### src/rtl/vga_timing_pkg.sv
// Shared VGA timing defaults, sync polarity and the 4-bit RAM cell coordinate type.
package vga_timing_pkg;

  localparam int unsigned DEF_H_ACTIVE = 640;
  localparam int unsigned DEF_H_FP     = 16;
  localparam int unsigned DEF_H_SYNC   = 96;
  localparam int unsigned DEF_H_BP     = 48;
  localparam int unsigned DEF_H_TOTAL  = DEF_H_ACTIVE + DEF_H_FP + DEF_H_SYNC + DEF_H_BP;

  localparam int unsigned DEF_V_ACTIVE = 480;
  localparam int unsigned DEF_V_FP     = 10;
  localparam int unsigned DEF_V_SYNC   = 2;
  localparam int unsigned DEF_V_BP     = 33;
  localparam int unsigned DEF_V_TOTAL  = DEF_V_ACTIVE + DEF_V_FP + DEF_V_SYNC + DEF_V_BP;

  localparam int unsigned DEF_CELL_W = 40;
  localparam int unsigned DEF_CELL_H = 30;

  localparam logic SYNC_ACTIVE = 1'b0;

  localparam int unsigned CELL_BITS = 4;
  typedef logic [CELL_BITS-1:0] cell_t;

endpackage

### src/rtl/vga_timing_gen.sv
// Free-running h/v counters with visible/blank flags and raw (undelayed) sync decode.
module vga_timing_gen
  import vga_timing_pkg::*;
#(
  parameter int unsigned H_ACTIVE = DEF_H_ACTIVE,
  parameter int unsigned H_FP     = DEF_H_FP,
  parameter int unsigned H_SYNC   = DEF_H_SYNC,
  parameter int unsigned H_BP     = DEF_H_BP,
  parameter int unsigned V_ACTIVE = DEF_V_ACTIVE,
  parameter int unsigned V_FP     = DEF_V_FP,
  parameter int unsigned V_SYNC   = DEF_V_SYNC,
  parameter int unsigned V_BP     = DEF_V_BP
) (
  input  logic clk,
  input  logic rst_n,
  output logic visible_c_o,
  output logic blank_c_o,
  output logic v_active_c_o,
  output logic line_end_c_o,
  output logic frame_end_c_o,
  output logic origin_c_o,
  output logic hsync_raw_c_o,
  output logic vsync_raw_c_o
);

  localparam int unsigned H_TOTAL = H_ACTIVE + H_FP + H_SYNC + H_BP;
  localparam int unsigned V_TOTAL = V_ACTIVE + V_FP + V_SYNC + V_BP;
  localparam int unsigned HW      = $clog2(H_TOTAL);
  localparam int unsigned VW      = $clog2(V_TOTAL);

  logic [HW-1:0] h_cnt_q, h_cnt_d;
  logic [VW-1:0] v_cnt_q, v_cnt_d;

  assign line_end_c_o  = (h_cnt_q == HW'(H_TOTAL - 1));
  assign frame_end_c_o = line_end_c_o && (v_cnt_q == VW'(V_TOTAL - 1));
  assign v_active_c_o  = (v_cnt_q < VW'(V_ACTIVE));
  assign visible_c_o   = (h_cnt_q < HW'(H_ACTIVE)) && v_active_c_o;
  assign blank_c_o     = ~visible_c_o;
  assign origin_c_o    = (h_cnt_q == '0) && (v_cnt_q == '0);

  assign hsync_raw_c_o = ((h_cnt_q >= HW'(H_ACTIVE + H_FP)) &&
                          (h_cnt_q <  HW'(H_ACTIVE + H_FP + H_SYNC))) ? SYNC_ACTIVE : ~SYNC_ACTIVE;
  assign vsync_raw_c_o = ((v_cnt_q >= VW'(V_ACTIVE + V_FP)) &&
                          (v_cnt_q <  VW'(V_ACTIVE + V_FP + V_SYNC))) ? SYNC_ACTIVE : ~SYNC_ACTIVE;

  // v advances only on the h wrap
  always_comb begin
    h_cnt_d = h_cnt_q + HW'(1);
    v_cnt_d = v_cnt_q;
    if (line_end_c_o) begin
      h_cnt_d = '0;
      v_cnt_d = frame_end_c_o ? '0 : v_cnt_q + VW'(1);
    end
  end

  always_ff @(posedge clk or negedge rst_n) begin
    if (!rst_n) begin
      h_cnt_q <= '0;
      v_cnt_q <= '0;
    end else begin
      h_cnt_q <= h_cnt_d;
      v_cnt_q <= v_cnt_d;
    end
  end

endmodule

### src/rtl/vram_scanout.sv
// Scans the 16x16 one-bit video RAM onto VGA timing and slots game-logic writes into blanking.
module vram_scanout
  import vga_timing_pkg::*;
#(
  parameter int unsigned H_ACTIVE = DEF_H_ACTIVE,
  parameter int unsigned H_FP     = DEF_H_FP,
  parameter int unsigned H_SYNC   = DEF_H_SYNC,
  parameter int unsigned H_BP     = DEF_H_BP,
  parameter int unsigned V_ACTIVE = DEF_V_ACTIVE,
  parameter int unsigned V_FP     = DEF_V_FP,
  parameter int unsigned V_SYNC   = DEF_V_SYNC,
  parameter int unsigned V_BP     = DEF_V_BP,
  parameter int unsigned CELL_W   = DEF_CELL_W,
  parameter int unsigned CELL_H   = DEF_CELL_H
) (
  input  logic  clk,
  input  logic  rst_n,
  output cell_t ram_x,
  output cell_t ram_y,
  output logic  ram_we,
  output logic  ram_wdata,
  input  logic  ram_rdata,
  input  logic  wr_req,
  input  cell_t wr_x,
  input  cell_t wr_y,
  input  logic  wr_data,
  output logic  wr_ack,
  output logic  hsync,
  output logic  vsync,
  output logic  de,
  output logic  pixel,
  output logic  frame_start
);

  localparam int unsigned CXW = (CELL_W > 1) ? $clog2(CELL_W) : 1;
  localparam int unsigned CYW = (CELL_H > 1) ? $clog2(CELL_H) : 1;

  logic visible, blank, v_active, line_end, frame_end, origin, hsync_raw, vsync_raw;

  vga_timing_gen #(
    .H_ACTIVE(H_ACTIVE), .H_FP(H_FP), .H_SYNC(H_SYNC), .H_BP(H_BP),
    .V_ACTIVE(V_ACTIVE), .V_FP(V_FP), .V_SYNC(V_SYNC), .V_BP(V_BP)
  ) u_timing (
    .clk           (clk),
    .rst_n         (rst_n),
    .visible_c_o   (visible),
    .blank_c_o     (blank),
    .v_active_c_o  (v_active),
    .line_end_c_o  (line_end),
    .frame_end_c_o (frame_end),
    .origin_c_o    (origin),
    .hsync_raw_c_o (hsync_raw),
    .vsync_raw_c_o (vsync_raw)
  );

  logic [CXW-1:0] cx_sub_q, cx_sub_d;
  logic [CYW-1:0] cy_sub_q, cy_sub_d;
  cell_t          cx_q, cx_d, cy_q, cy_d;
  cell_t          ram_x_q, ram_x_d, ram_y_q, ram_y_d;
  logic           ram_we_q, ram_we_d, ram_wdata_q, ram_wdata_d, wr_ack_q, wr_ack_d;
  logic [2:0]     de_pipe_q, de_pipe_d, hs_pipe_q, hs_pipe_d, vs_pipe_q, vs_pipe_d, fs_pipe_q, fs_pipe_d;
  logic           pixel_q, pixel_d;

  // Cell indices track the counter position without division
  always_comb begin
    cx_sub_d = cx_sub_q;
    cx_d     = cx_q;
    cy_sub_d = cy_sub_q;
    cy_d     = cy_q;
    if (visible) begin
      if (cx_sub_q == CXW'(CELL_W - 1)) begin
        cx_sub_d = '0;
        cx_d     = cx_q + cell_t'(1);
      end else begin
        cx_sub_d = cx_sub_q + CXW'(1);
      end
    end
    if (line_end) begin
      cx_sub_d = '0;
      cx_d     = '0;
      if (v_active) begin
        if (cy_sub_q == CYW'(CELL_H - 1)) begin
          cy_sub_d = '0;
          cy_d     = cy_q + cell_t'(1);
        end else begin
          cy_sub_d = cy_sub_q + CYW'(1);
        end
      end
    end
    if (frame_end) begin
      cy_sub_d = '0;
      cy_d     = '0;
    end
  end

  // RAM port owner: scan address when visible, one write per grant during blank
  always_comb begin
    ram_x_d     = ram_x_q;
    ram_y_d     = ram_y_q;
    ram_wdata_d = ram_wdata_q;
    ram_we_d    = 1'b0;
    wr_ack_d    = 1'b0;
    if (visible) begin
      ram_x_d = cx_q;
      ram_y_d = cy_q;
    end else if (blank && wr_req && !wr_ack_q) begin
      ram_x_d     = wr_x;
      ram_y_d     = wr_y;
      ram_wdata_d = wr_data;
      ram_we_d    = 1'b1;
      wr_ack_d    = 1'b1;
    end
  end

  // Video delay lines matched to the address + RAM read latency
  always_comb begin
    de_pipe_d = {de_pipe_q[1:0], visible};
    hs_pipe_d = {hs_pipe_q[1:0], hsync_raw};
    vs_pipe_d = {vs_pipe_q[1:0], vsync_raw};
    fs_pipe_d = {fs_pipe_q[1:0], origin};
    pixel_d   = de_pipe_q[1] & ram_rdata;
  end

  always_ff @(posedge clk or negedge rst_n) begin
    if (!rst_n) begin
      cx_sub_q    <= '0;
      cx_q        <= '0;
      cy_sub_q    <= '0;
      cy_q        <= '0;
      ram_x_q     <= '0;
      ram_y_q     <= '0;
      ram_we_q    <= 1'b0;
      ram_wdata_q <= 1'b0;
      wr_ack_q    <= 1'b0;
      de_pipe_q   <= '0;
      hs_pipe_q   <= {3{~SYNC_ACTIVE}};
      vs_pipe_q   <= {3{~SYNC_ACTIVE}};
      fs_pipe_q   <= '0;
      pixel_q     <= 1'b0;
    end else begin
      cx_sub_q    <= cx_sub_d;
      cx_q        <= cx_d;
      cy_sub_q    <= cy_sub_d;
      cy_q        <= cy_d;
      ram_x_q     <= ram_x_d;
      ram_y_q     <= ram_y_d;
      ram_we_q    <= ram_we_d;
      ram_wdata_q <= ram_wdata_d;
      wr_ack_q    <= wr_ack_d;
      de_pipe_q   <= de_pipe_d;
      hs_pipe_q   <= hs_pipe_d;
      vs_pipe_q   <= vs_pipe_d;
      fs_pipe_q   <= fs_pipe_d;
      pixel_q     <= pixel_d;
    end
  end

  assign ram_x       = ram_x_q;
  assign ram_y       = ram_y_q;
  assign ram_we      = ram_we_q;
  assign ram_wdata   = ram_wdata_q;
  assign wr_ack      = wr_ack_q;
  assign de          = de_pipe_q[2];
  assign hsync       = hs_pipe_q[2];
  assign vsync       = vs_pipe_q[2];
  assign frame_start = fs_pipe_q[2];
  assign pixel       = pixel_q;

endmodule

### config.mk
export PLATFORM = ihp-sg13g2
export DESIGN_NAME = vram_scanout
export DESIGN_NICKNAME = d
export VERILOG_FILES = /design/src/rtl/vga_timing_pkg.sv /design/src/rtl/vga_timing_gen.sv /design/src/rtl/vram_scanout.sv
export SDC_FILE = /design/constraint.sdc
export NUM_CORES = 1
export LEC_CHECK = 0
export ABC_AREA = 1
export BUFFER_PORTS_ARGS = -buffer_cell sg13g2_buf_4
export CAP_MARGIN = 15
export CORE_MARGIN = 22
export CORE_UTILIZATION = 56
export DETAILED_ROUTE_END_ITERATION = 10
export GPL_ROUTABILITY_DRIVEN = 0
export PLACE_DENSITY = 0.8
export RECOVER_POWER = 25
export SETUP_SLACK_MARGIN = 0.02
export SYNTH_ARGS = -nofsm -noshare
export SYNTH_HDL_FRONTEND = slang
export SYNTH_SLANG_ARGS = --single-unit
### constraint.sdc
create_clock -name clk -period 1.3 [get_ports clk]
set_input_delay 0.26 -clock clk [delete_from_list [all_inputs] [get_ports clk]]
set_output_delay 0.26 -clock clk [all_outputs]
set_load 0.01 [all_outputs]
; Word level (Yosys, flattened, before mapping)
; Index checks and enable logic that the tools add are counted.
[word_totals]
ff_bits = 62
inputBits = 13
out_inout_bits = 16
[op_classes]
addsub = 6
n_lt_le_gt_ge = 6
eq_ne = 4
mux = 24
bitwise_logic = 2
n_reduce_logical = 20
[ops]
columns = operator, n
row1 = two-way mux 4 bit, 11
row2 = adder 10 x 1 -> 10 bit (second input constant), 2
row3 = == test 10 bit (second input constant), 2
row4 = logical NOT 10 bit, 2
row5 = < comparator 10 bit (second input constant), 2
row6 = < comparator 10 x 9 -> 1 bit (second input constant), 2
row7 = two-way mux 10 bit, 2
row8 = two-way mux 5 bit, 4
row9 = two-way mux 6 bit, 3
row10 = nonzero test 2 bit, 6
row11 = >= comparator 10 bit (second input constant), 1
row12 = >= comparator 10 x 9 -> 1 bit (second input constant), 1
row13 = adder 4 x 1 -> 4 bit (second input constant), 2
row14 = logical AND 1 bit, 7
row15 = adder 6 x 1 -> 6 bit (second input constant), 1
row16 = == test 6 bit (second input constant), 1
row17 = AND reduction 2 bit, 3
row18 = adder 5 x 1 -> 5 bit (second input constant), 1
row19 = == test 5 bit (second input constant), 1
row20 = two-way mux 1 bit, 4
row21 = AND reduction 3 bit, 1
row22 = bitwise AND 1 bit, 1
row23 = logical NOT 1 bit, 1
row24 = NOT 1 bit, 1

; Longest topological paths before layout
; Gate-level depths: netlist of the first run.
[logic_depth]
word_depth = 7
ltp_mapped = 10
ltp_nobuf = 10

; Hierarchy
; Synthesis of the first run repeated with hierarchy kept, for this count alone.
[unflattened]
hier_cells = 342
hier_area_um2 = 5336.2
[by_module_without_submodules]
columns = module, instances, cells_per_inst, area_each_um2
row1 = vram_scanout, 1, 202, 3336.7
row2 = vga_timing_gen, 1, 140, 1999.5

; Least setup slack after synthesis of the first run
; Ideal clock, no wire load.
[synth_path]
path_type = flip-flop to flip-flop
start = register u_timing.h_cnt_q[0]
end = register cy_q[0]
setup_ps = 117
arrival_time_ps = 886
required_ps = 1183
setup_slack_ps = 297
stages_incl_launch_ff = 10
path_buffers = 1
synth_period_minus_slack_ps = 1003
path_cell_list = dfrbpq_1 > nand2_2 > nor2b_2 > nand3_1 > nor2b_2 > buf_8 > nand2_2 > nor2b_2 > nand2_1 > nand2_1
[synth_between]
elab_chain_cells = 4
[synth_rtl]
columns = item, line
row1 = "start, declared", vga_timing_gen.sv:31  ; logic [HW-1:0] h_cnt_q, h_cnt_d;
row2 = "start signal, assigned", vga_timing_gen.sv:61  ; h_cnt_q <= h_cnt_d;
row3 = == test 10 bit (*), vga_timing_gen.sv:34  ; assign line_end_c_o = (h_cnt_q == HW'(H_TOTAL - 1));
row4 = logical AND 1 bit, vga_timing_gen.sv:35  ; assign frame_end_c_o = line_end_c_o && (v_cnt_q == VW'(V_TOTAL - 1));
row5 = nonzero test 2 bit (no line), -
row6 = AND reduction 3 bit (no line), -
row7 = "end signal, assigned", vram_scanout.sv:144  ; cy_q <= cy_d;
row8 = "end, declared", vram_scanout.sv:58  ; cell_t cx_q, cx_d, cy_q, cy_d;
; Every way passes the cells marked *; elsewhere a longest branch is shown, timed or not.
; A chain may end at the register's enable or synchronous reset.

; Worst setup path after layout of the first run
[layout_path]
start = register u_timing.h_cnt_q[0]
end = register u_timing.v_cnt_q[7]
[layout_between]
elab_chain_cells = 3
[layout_rtl]
columns = item, line
row1 = == test 10 bit (*), vga_timing_gen.sv:34
row2 = logical AND 1 bit, vga_timing_gen.sv:35
row3 = two-way mux 10 bit, vga_timing_gen.sv:52  ; v_cnt_d = frame_end_c_o ? '0 : v_cnt_q + VW'(1);
row4 = "end signal, assigned", vga_timing_gen.sv:62  ; v_cnt_q <= v_cnt_d;
row5 = "end, declared", vga_timing_gen.sv:32  ; logic [VW-1:0] v_cnt_q, v_cnt_d;
; Marks and branches as above.

==> flow_summary.toml, run 1 <==
[outcome]
status = "finished with violations"
failed_checks = "max-fanout violations"

[global_routing]
grt_pass1_wl_um = 13100
grt_pass1_vias = 2279
track_usage = 0.0595
grt.overflow.total = 0
grt_max_degree = 17
antenna_found_initial = 0

[final_layout]
syn_to_final_growth_pct = 17.3
drive_gt1_frac = 0.166
fillers = 446
finalNetCount = 399
antenna_cells = 0

[sta]
fin_crit_ns = 1.15
max_freq_mhz = 868
layout_setup_ws_ns = 0.148
finalCritPeriodShare = 0.886
drv_fanout = 1
tightest_slew_ns = 0.298
slew_violations = 0
hold_ws_ns = 0.0760
clock_skew_ns = 0.00644
timing.setup.tns_ns = 0
rsz0062_at_grt = "no"
slew_headroom = 0.881
setup_viol = 0
hold_violations = 0

[worst_setup_path]
crit_path_start = "u_timing.h_cnt_q[0]"
start_kind = "flip-flop"
crit_fanout = 7
end_kind = "flip-flop"
rr_endpoint = "u_timing.v_cnt_q[7]"
rrSetupSlack_ns = 0.15
reg2regPathDepth = 9
path_class = "reg2reg"
timing.rr.start = "u_timing.h_cnt_q[0]"
crit_end = "u_timing.v_cnt_q[7]"
critPathRequiredTime_ns = 1.50
worst-endpoint-arrival_ns = 1.35

[cts]
cts_sinks = 62
cts_root_buf = "buf_4"
numCtsBuffers = 17
clock_latency_ns = 0.33
clk_path_buf_depth = 2
clk_pin_slew_ns = 0.03
hold_buffers = 0
cts_tree = "done"
h-tree-depth = 4

[power]
p_sw_frac = 0.133
ir_drop_uv = 6340
p_clk_frac = 0.356
leakage_nw = 222
p_per_area_nw_per_um2 = 649
pwr-share-seq = 0.630
power_frac_comb = 0.013
p_sw_w = 0.000535
p_int_w = 0.00349

[synth]
synth_seq_cells = 62
ys_seq_area_frac = 0.574
synth_most_common_cell = "dfrbpq_1"
netlist-cell-type-count = 27
yosysTopAreaCellShare = 0.574
avgSynthCellArea_um2 = 16.4
netlist_instances = 322
synth_ff_type = "dfrbpq_1"
synthTopCellsByCount = "62 x dfrbpq_1, 54 x nor2_1, 52 x nand2_1"
ys_warn_count = 1
syn_area_um2 = 5290
synth_area_leader_cell = "dfrbpq_1"
synth_nets = 335
synth_area_leaders = "dfrbpq_1 57%, nor2_1 7.4%, nand2_1 7.1%"

[route]
first_iter_violations = 138
route.metal3.wl_um = 3110
num_vias = 2195
viasPerCell = 5.69
wl_per_cell_um = 20.7
metal4WireLength_um = 118
drc_errors = 0
wirelength_um = 7980
first_pass_iters = 4
ant_nets = 0
drt-metal2-wl_um = 4750

[placed_design]
hpwl_um = 6130
port_buffers = 28
pre_cts_slack_ns = 0.0657

[floorplan]
taps = 0
core_um2 = 9160
dieArea_um2 = 19900
start_util = 0.577
die_w_um = 141
io_pins = 29
rows = 25
chipHeight_um = 141

[hold_path]
hold_class = "in2reg"
worstHoldStart = "ram_rdata"

[flow_run]
cap_viol_max_count = 0
[placed cells by master, fill, tap and decap left out, drive strengths merged]
cell type,count
buf,68
dfrbpq,62
nand2,57
nor2,56
inv,37
nor3,23
nand3,20
xnor2,14
o21ai,11
a21oi,10
nor2b,6
nand4,5
nand2b,5
nor4,4
xor2,3
mux2,2
nand3b,2
and3,1
[cell families after synthesis]
group / count (synthesis) / synth area share
AND/OR/NAND/NOR: 179 / 0.283
flip-flops: 62 / 0.574
buffers and inverters: 41 / 0.0518
AO/OA/AOI/OAI: 21 / 0.0370
XOR/XNOR: 17 / 0.0467
multiplexers: 2 / 0.00686
[state kept, by name, indices dropped and copies added, names as in the netlist]
register / flops
ram_x: 4
ram_y: 4
ram_wdata: 1
pixel: 1
u_timing.h_cnt_q: 10
wr_ack: 1
fs_pipe_q: 3
hs_pipe_q: 3
cx_sub_q: 6
vs_pipe_q: 3
u_timing.v_cnt_q: 10
cy_sub_q: 5
cy_q: 4
cx_q: 4
de_pipe_q: 3
[layout make-up]
class / instances / area (um^2) / area share
clock inverter: 2 / 10.9 / 0.00176
clock buffer: 17 / 392 / 0.0632
timing repair buffer: 51 / 590 / 0.0951
sequential: 62 / 3040 / 0.490
inverter: 35 / 194 / 0.0313
multi-input combinational: 219 / 1980 / 0.319
[worst max-delay path, stage by stage (launching register included)]
cell and delay [ns]:
dfrbpq_1 0.20, nand2_2 0.08, nor2b_2 0.07, nand3_1 0.14, nor2b_2 0.12, buf_2 0.15
nand2_2 0.09, inv_1 0.05, a21oi_1 0.06, nor2b_1 0.06
[per-layer routing]
layer	GRT usage	vias to the layer above	share of wire
Metal5	0	-	0
Metal4	0	0	0.015
Metal3	0.0878	27	0.39
Metal2	0.159	954	0.60
Metal1	-	1214	-
[power groups by stage]
stage | logic, W | clock network [W] | registers, W
floorplan | 0.00000136 | 0 | 0.00256
global placement | 0.0000550 | 0 | 0.00256
detailed placement | 0.0000559 | 0 | 0.00256
CTS | 0.0000563 | 0.00147 | 0.00254
global route | 0.0000579 | 0.00154 | 0.00254
finish | 0.0000532 | 0.00143 | 0.00254
[per-stage QoR]
step                total power, W   util  cells  instance area [um^2]
global placement           0.00262  0.633    366                  5800
floorplan                  0.00257      -    322                  5290
CTS                        0.00406  0.677    385                  6200
finish                     0.00403  0.677    386                  6200
detailed placement         0.00262  0.633    366                  5800
global route               0.00414  0.677    386                  6200
[what timing repair did]
action	4_1_cts	5_1_grt
setup buffers	0	1
gates resized for setup	0	2
setup endpoints to repair	0	8
endpoints found under the hold margin	0	0
[how the worst min path moves through the flow]
stage	endpoint	depth (start not counted)
floorplan	de_pipe_q[1]	0
global placement	hs_pipe_q[1]	0
detailed placement	hs_pipe_q[2]	0
CTS	pixel	3
global route	pixel	3
finish	pixel	3
No activity file was read; power rests on OpenSTA's default activity.
==> run 2, diff against run 1 <==
Settings changed: ABC_AREA 1 to default, GPL_TIMING_DRIVEN from default to 0.
==> flow_summary.toml, run 2 <==
[sta]
rsz0062_at_grt = "yes"
hold_violations = 0
fin_crit_ns = 1.24
tightest_slew_ns = 0.352
finalCritPeriodShare = 0.955
clock_skew_ns = 0.00452
timing.setup.tns_ns = 0
slew_headroom = 0.859
max_freq_mhz = 806
drv_fanout = 1
slew_violations = 0
setup_viol = 0

[cts]
hold_buffers = 0
h-tree-depth = 4
clk_path_buf_depth = 2
cts_tree = "done"
cts_sinks = 62
numCtsBuffers = 17
cts_root_buf = "buf_4"
clk_pin_slew_ns = 0.03
clock_latency_ns = 0.33

[floorplan]
io_pins = 29
die_w_um = 140
rows = 25
taps = 0
chipHeight_um = 140
core_um2 = 9070
dieArea_um2 = 19700
start_util = 0.572

[global_routing]
track_usage = 0.0624
grtUsagemetal3 = 0.0956
grt_max_degree = 17
grt_pass1_vias = 2254
grtUsagemetal4 = 0.00191
antenna_found_initial = 0
grt.overflow.total = 0
grt_use_metal2 = 0.160
grt_pass1_wl_um = 13800
top_usage_layer = "Metal2"

[worst_setup_path]
slowest_stage = "dfrbpq_2"
cp_slowest_stage_delay_ns = 0.19
end_kind = "flip-flop"
worst-endpoint-arrival_ns = 1.44
crit_top_cell = "nand4_1"
rr_endpoint = "cy_sub_q[3]"
critPathRequiredTime_ns = 1.50
start_kind = "flip-flop"
timing.rr.start = "u_timing.h_cnt_q[7]"
rrSetupSlack_ns = 0.06
reg2regPathDepth = 8
path_class = "reg2reg"
crit_chain = "nor3_2 -> buf_2 -> nand4_1 -> buf_4 -> buf_8 -> a21oi_2 -> nand4_1 -> a21oi_1"
crit_fanout = 5

[hold_path]
whs_endpoint = "pixel"
worstHoldStart = "ram_rdata"
hold_class = "in2reg"
hold_path_depth = 2

[synth]
synthTopCellsByCount = "62 x dfrbpq_1, 21 x nand2_1, 19 x nor2_1, 19 x o21ai_1, 17 x mux2_1"
synth_most_common_cell = "dfrbpq_1"
ys_seq_area_frac = 0.585
synth_area_leaders = "dfrbpq_1 58%, mux2_1 5.9%, xnor2_1 3.4%"
avgSynthCellArea_um2 = 19.5
synth_area_leader_cell = "dfrbpq_1"
synth_seq_cells = 62
synth_nets = 279
synth_ff_type = "dfrbpq_1"
netlist-cell-type-count = 28
yosysTopAreaCellShare = 0.585
netlist_instances = 266
syn_area_um2 = 5190
ys_warn_count = 1

[placed_design]
hpwl_um = 6110
placed_cells = 311
dpl_cell_area_um2 = 5720
port_buffers = 28

[final_layout]
syn_to_final_growth_pct = 24.1
drive_gt1_frac = 0.214
stdcell_count = 355
final_cell_area_um2 = 6440
final_cell_mix = "54 x dfrbpq_1, 36 x buf_1, 31 x buf_4"
seq_area_um2 = 3050
reg_top3 = "u_timing.h_cnt_q: 10 flops, u_timing.v_cnt_q: 10 flops, cx_sub_q: 6 flops"
multi_input_area_um2 = 2020
layout_commonest_cell = "dfrbpq_1"
antenna_cells = 0
fillers = 369
postLayoutCoreUtil = 0.710
finalNetCount = 368

[outcome]
status = "finished with violations"
failed_checks = "max-fanout violations"

[flow_run]
cap_viol_max_count = 0

[route]
num_vias = 2227
wirelength_um = 8720
first_iter_violations = 107
wl_per_cell_um = 24.6
drc_errors = 0
ant_nets = 0
first_pass_iters = 4
viasPerCell = 6.27

[power]
p_total_w = 0.00406
p_per_area_nw_per_um2 = 629
leakage_nw = 218
ir_drop_uv = 4070
run 2: cell count changes in the layout (fill, tap and decap cells not counted), sizes merged, moves of 9 or more:
cell and delta:
inv -22, nor3 -17, buf +27, nor2 -36, nand4 +9, mux2 +15
and2 +10, nand2 -36
run 2: final cells by class:
type,count,area share
plain buffers,8,0.0169
clock buffers,17,0.0608
clock inverters,2,0.00169
inverters,13,0.0110
multi-input cells,182,0.313
flip-flops and latches,62,0.474
repair buffers,71,0.123
run 2: what timing repair did:
action                                 CTS  global route
endpoints found under the hold margin    0             0
setup endpoints to repair               27            24
pin swaps                                7            14
setup buffers                           19            11
resized for setup                       14            19
run 2: layer usage:
layer	up-vias	wire length, um
Metal1	1160	-
Metal2	993	4860
Metal3	74	3470
Metal4	0	383
Metal5	-	0
run 2: worst max-delay path, delay by kind of cell, from the launching register on:
| family | cells | cell delay, ns |
|---|---|---|
| compound gates | 2 | 0.20 |
| buf+inv | 3 | 0.32 |
| simple gates | 3 | 0.40 |
| flops | 1 | 0.19 |
run 2: through the flow:
stage | worst slack [ns] | hold slack (ns)
floorplan | 0.178 | 0.184
global placement | 0.0297 | 0.184
detailed placement | -0.238 | 0.184
CTS | 0.0210 | 0.0802
global route | -0.0280 | 0.0723
finish | 0.0586 | 0.0907
run 2: worst max path at each step:
stage                   startpoint           to  slack, ns  depth (start not counted)
2_1_floorplan  u_timing.h_cnt_q[0]  cy_sub_q[3]       0.18                          6
3_3_place_gp   u_timing.h_cnt_q[0]  cy_sub_q[3]       0.03                          6
3_5_place_dp   u_timing.h_cnt_q[0]      cy_q[1]      -0.24                          7
4_1_cts        u_timing.h_cnt_q[1]  cy_sub_q[3]       0.02                          7
5_1_grt        u_timing.h_cnt_q[5]  cy_sub_q[3]      -0.03                          8
6_report       u_timing.h_cnt_q[7]  cy_sub_q[3]       0.06                          8
run 2: power by group:
group	switching [W]	internal, W	total (W)
Combinational	0.0000368	0.0000356	0.0000724
Clock	0.000514	0.000929	0.00144
Sequential	0.000000798	0.00254	0.00254
Total	0.000552	0.00350	0.00406
run 2: logic make-up after synthesis:
group	Yosys count	share of synthesized area
buffers and inverters	22	0.0349
AOI/OAI and AO/OA	36	0.0674
and+or+nand+nor	108	0.195
DFF	62	0.585
xor gates and xnor gates	21	0.0587
muxes	17	0.0594
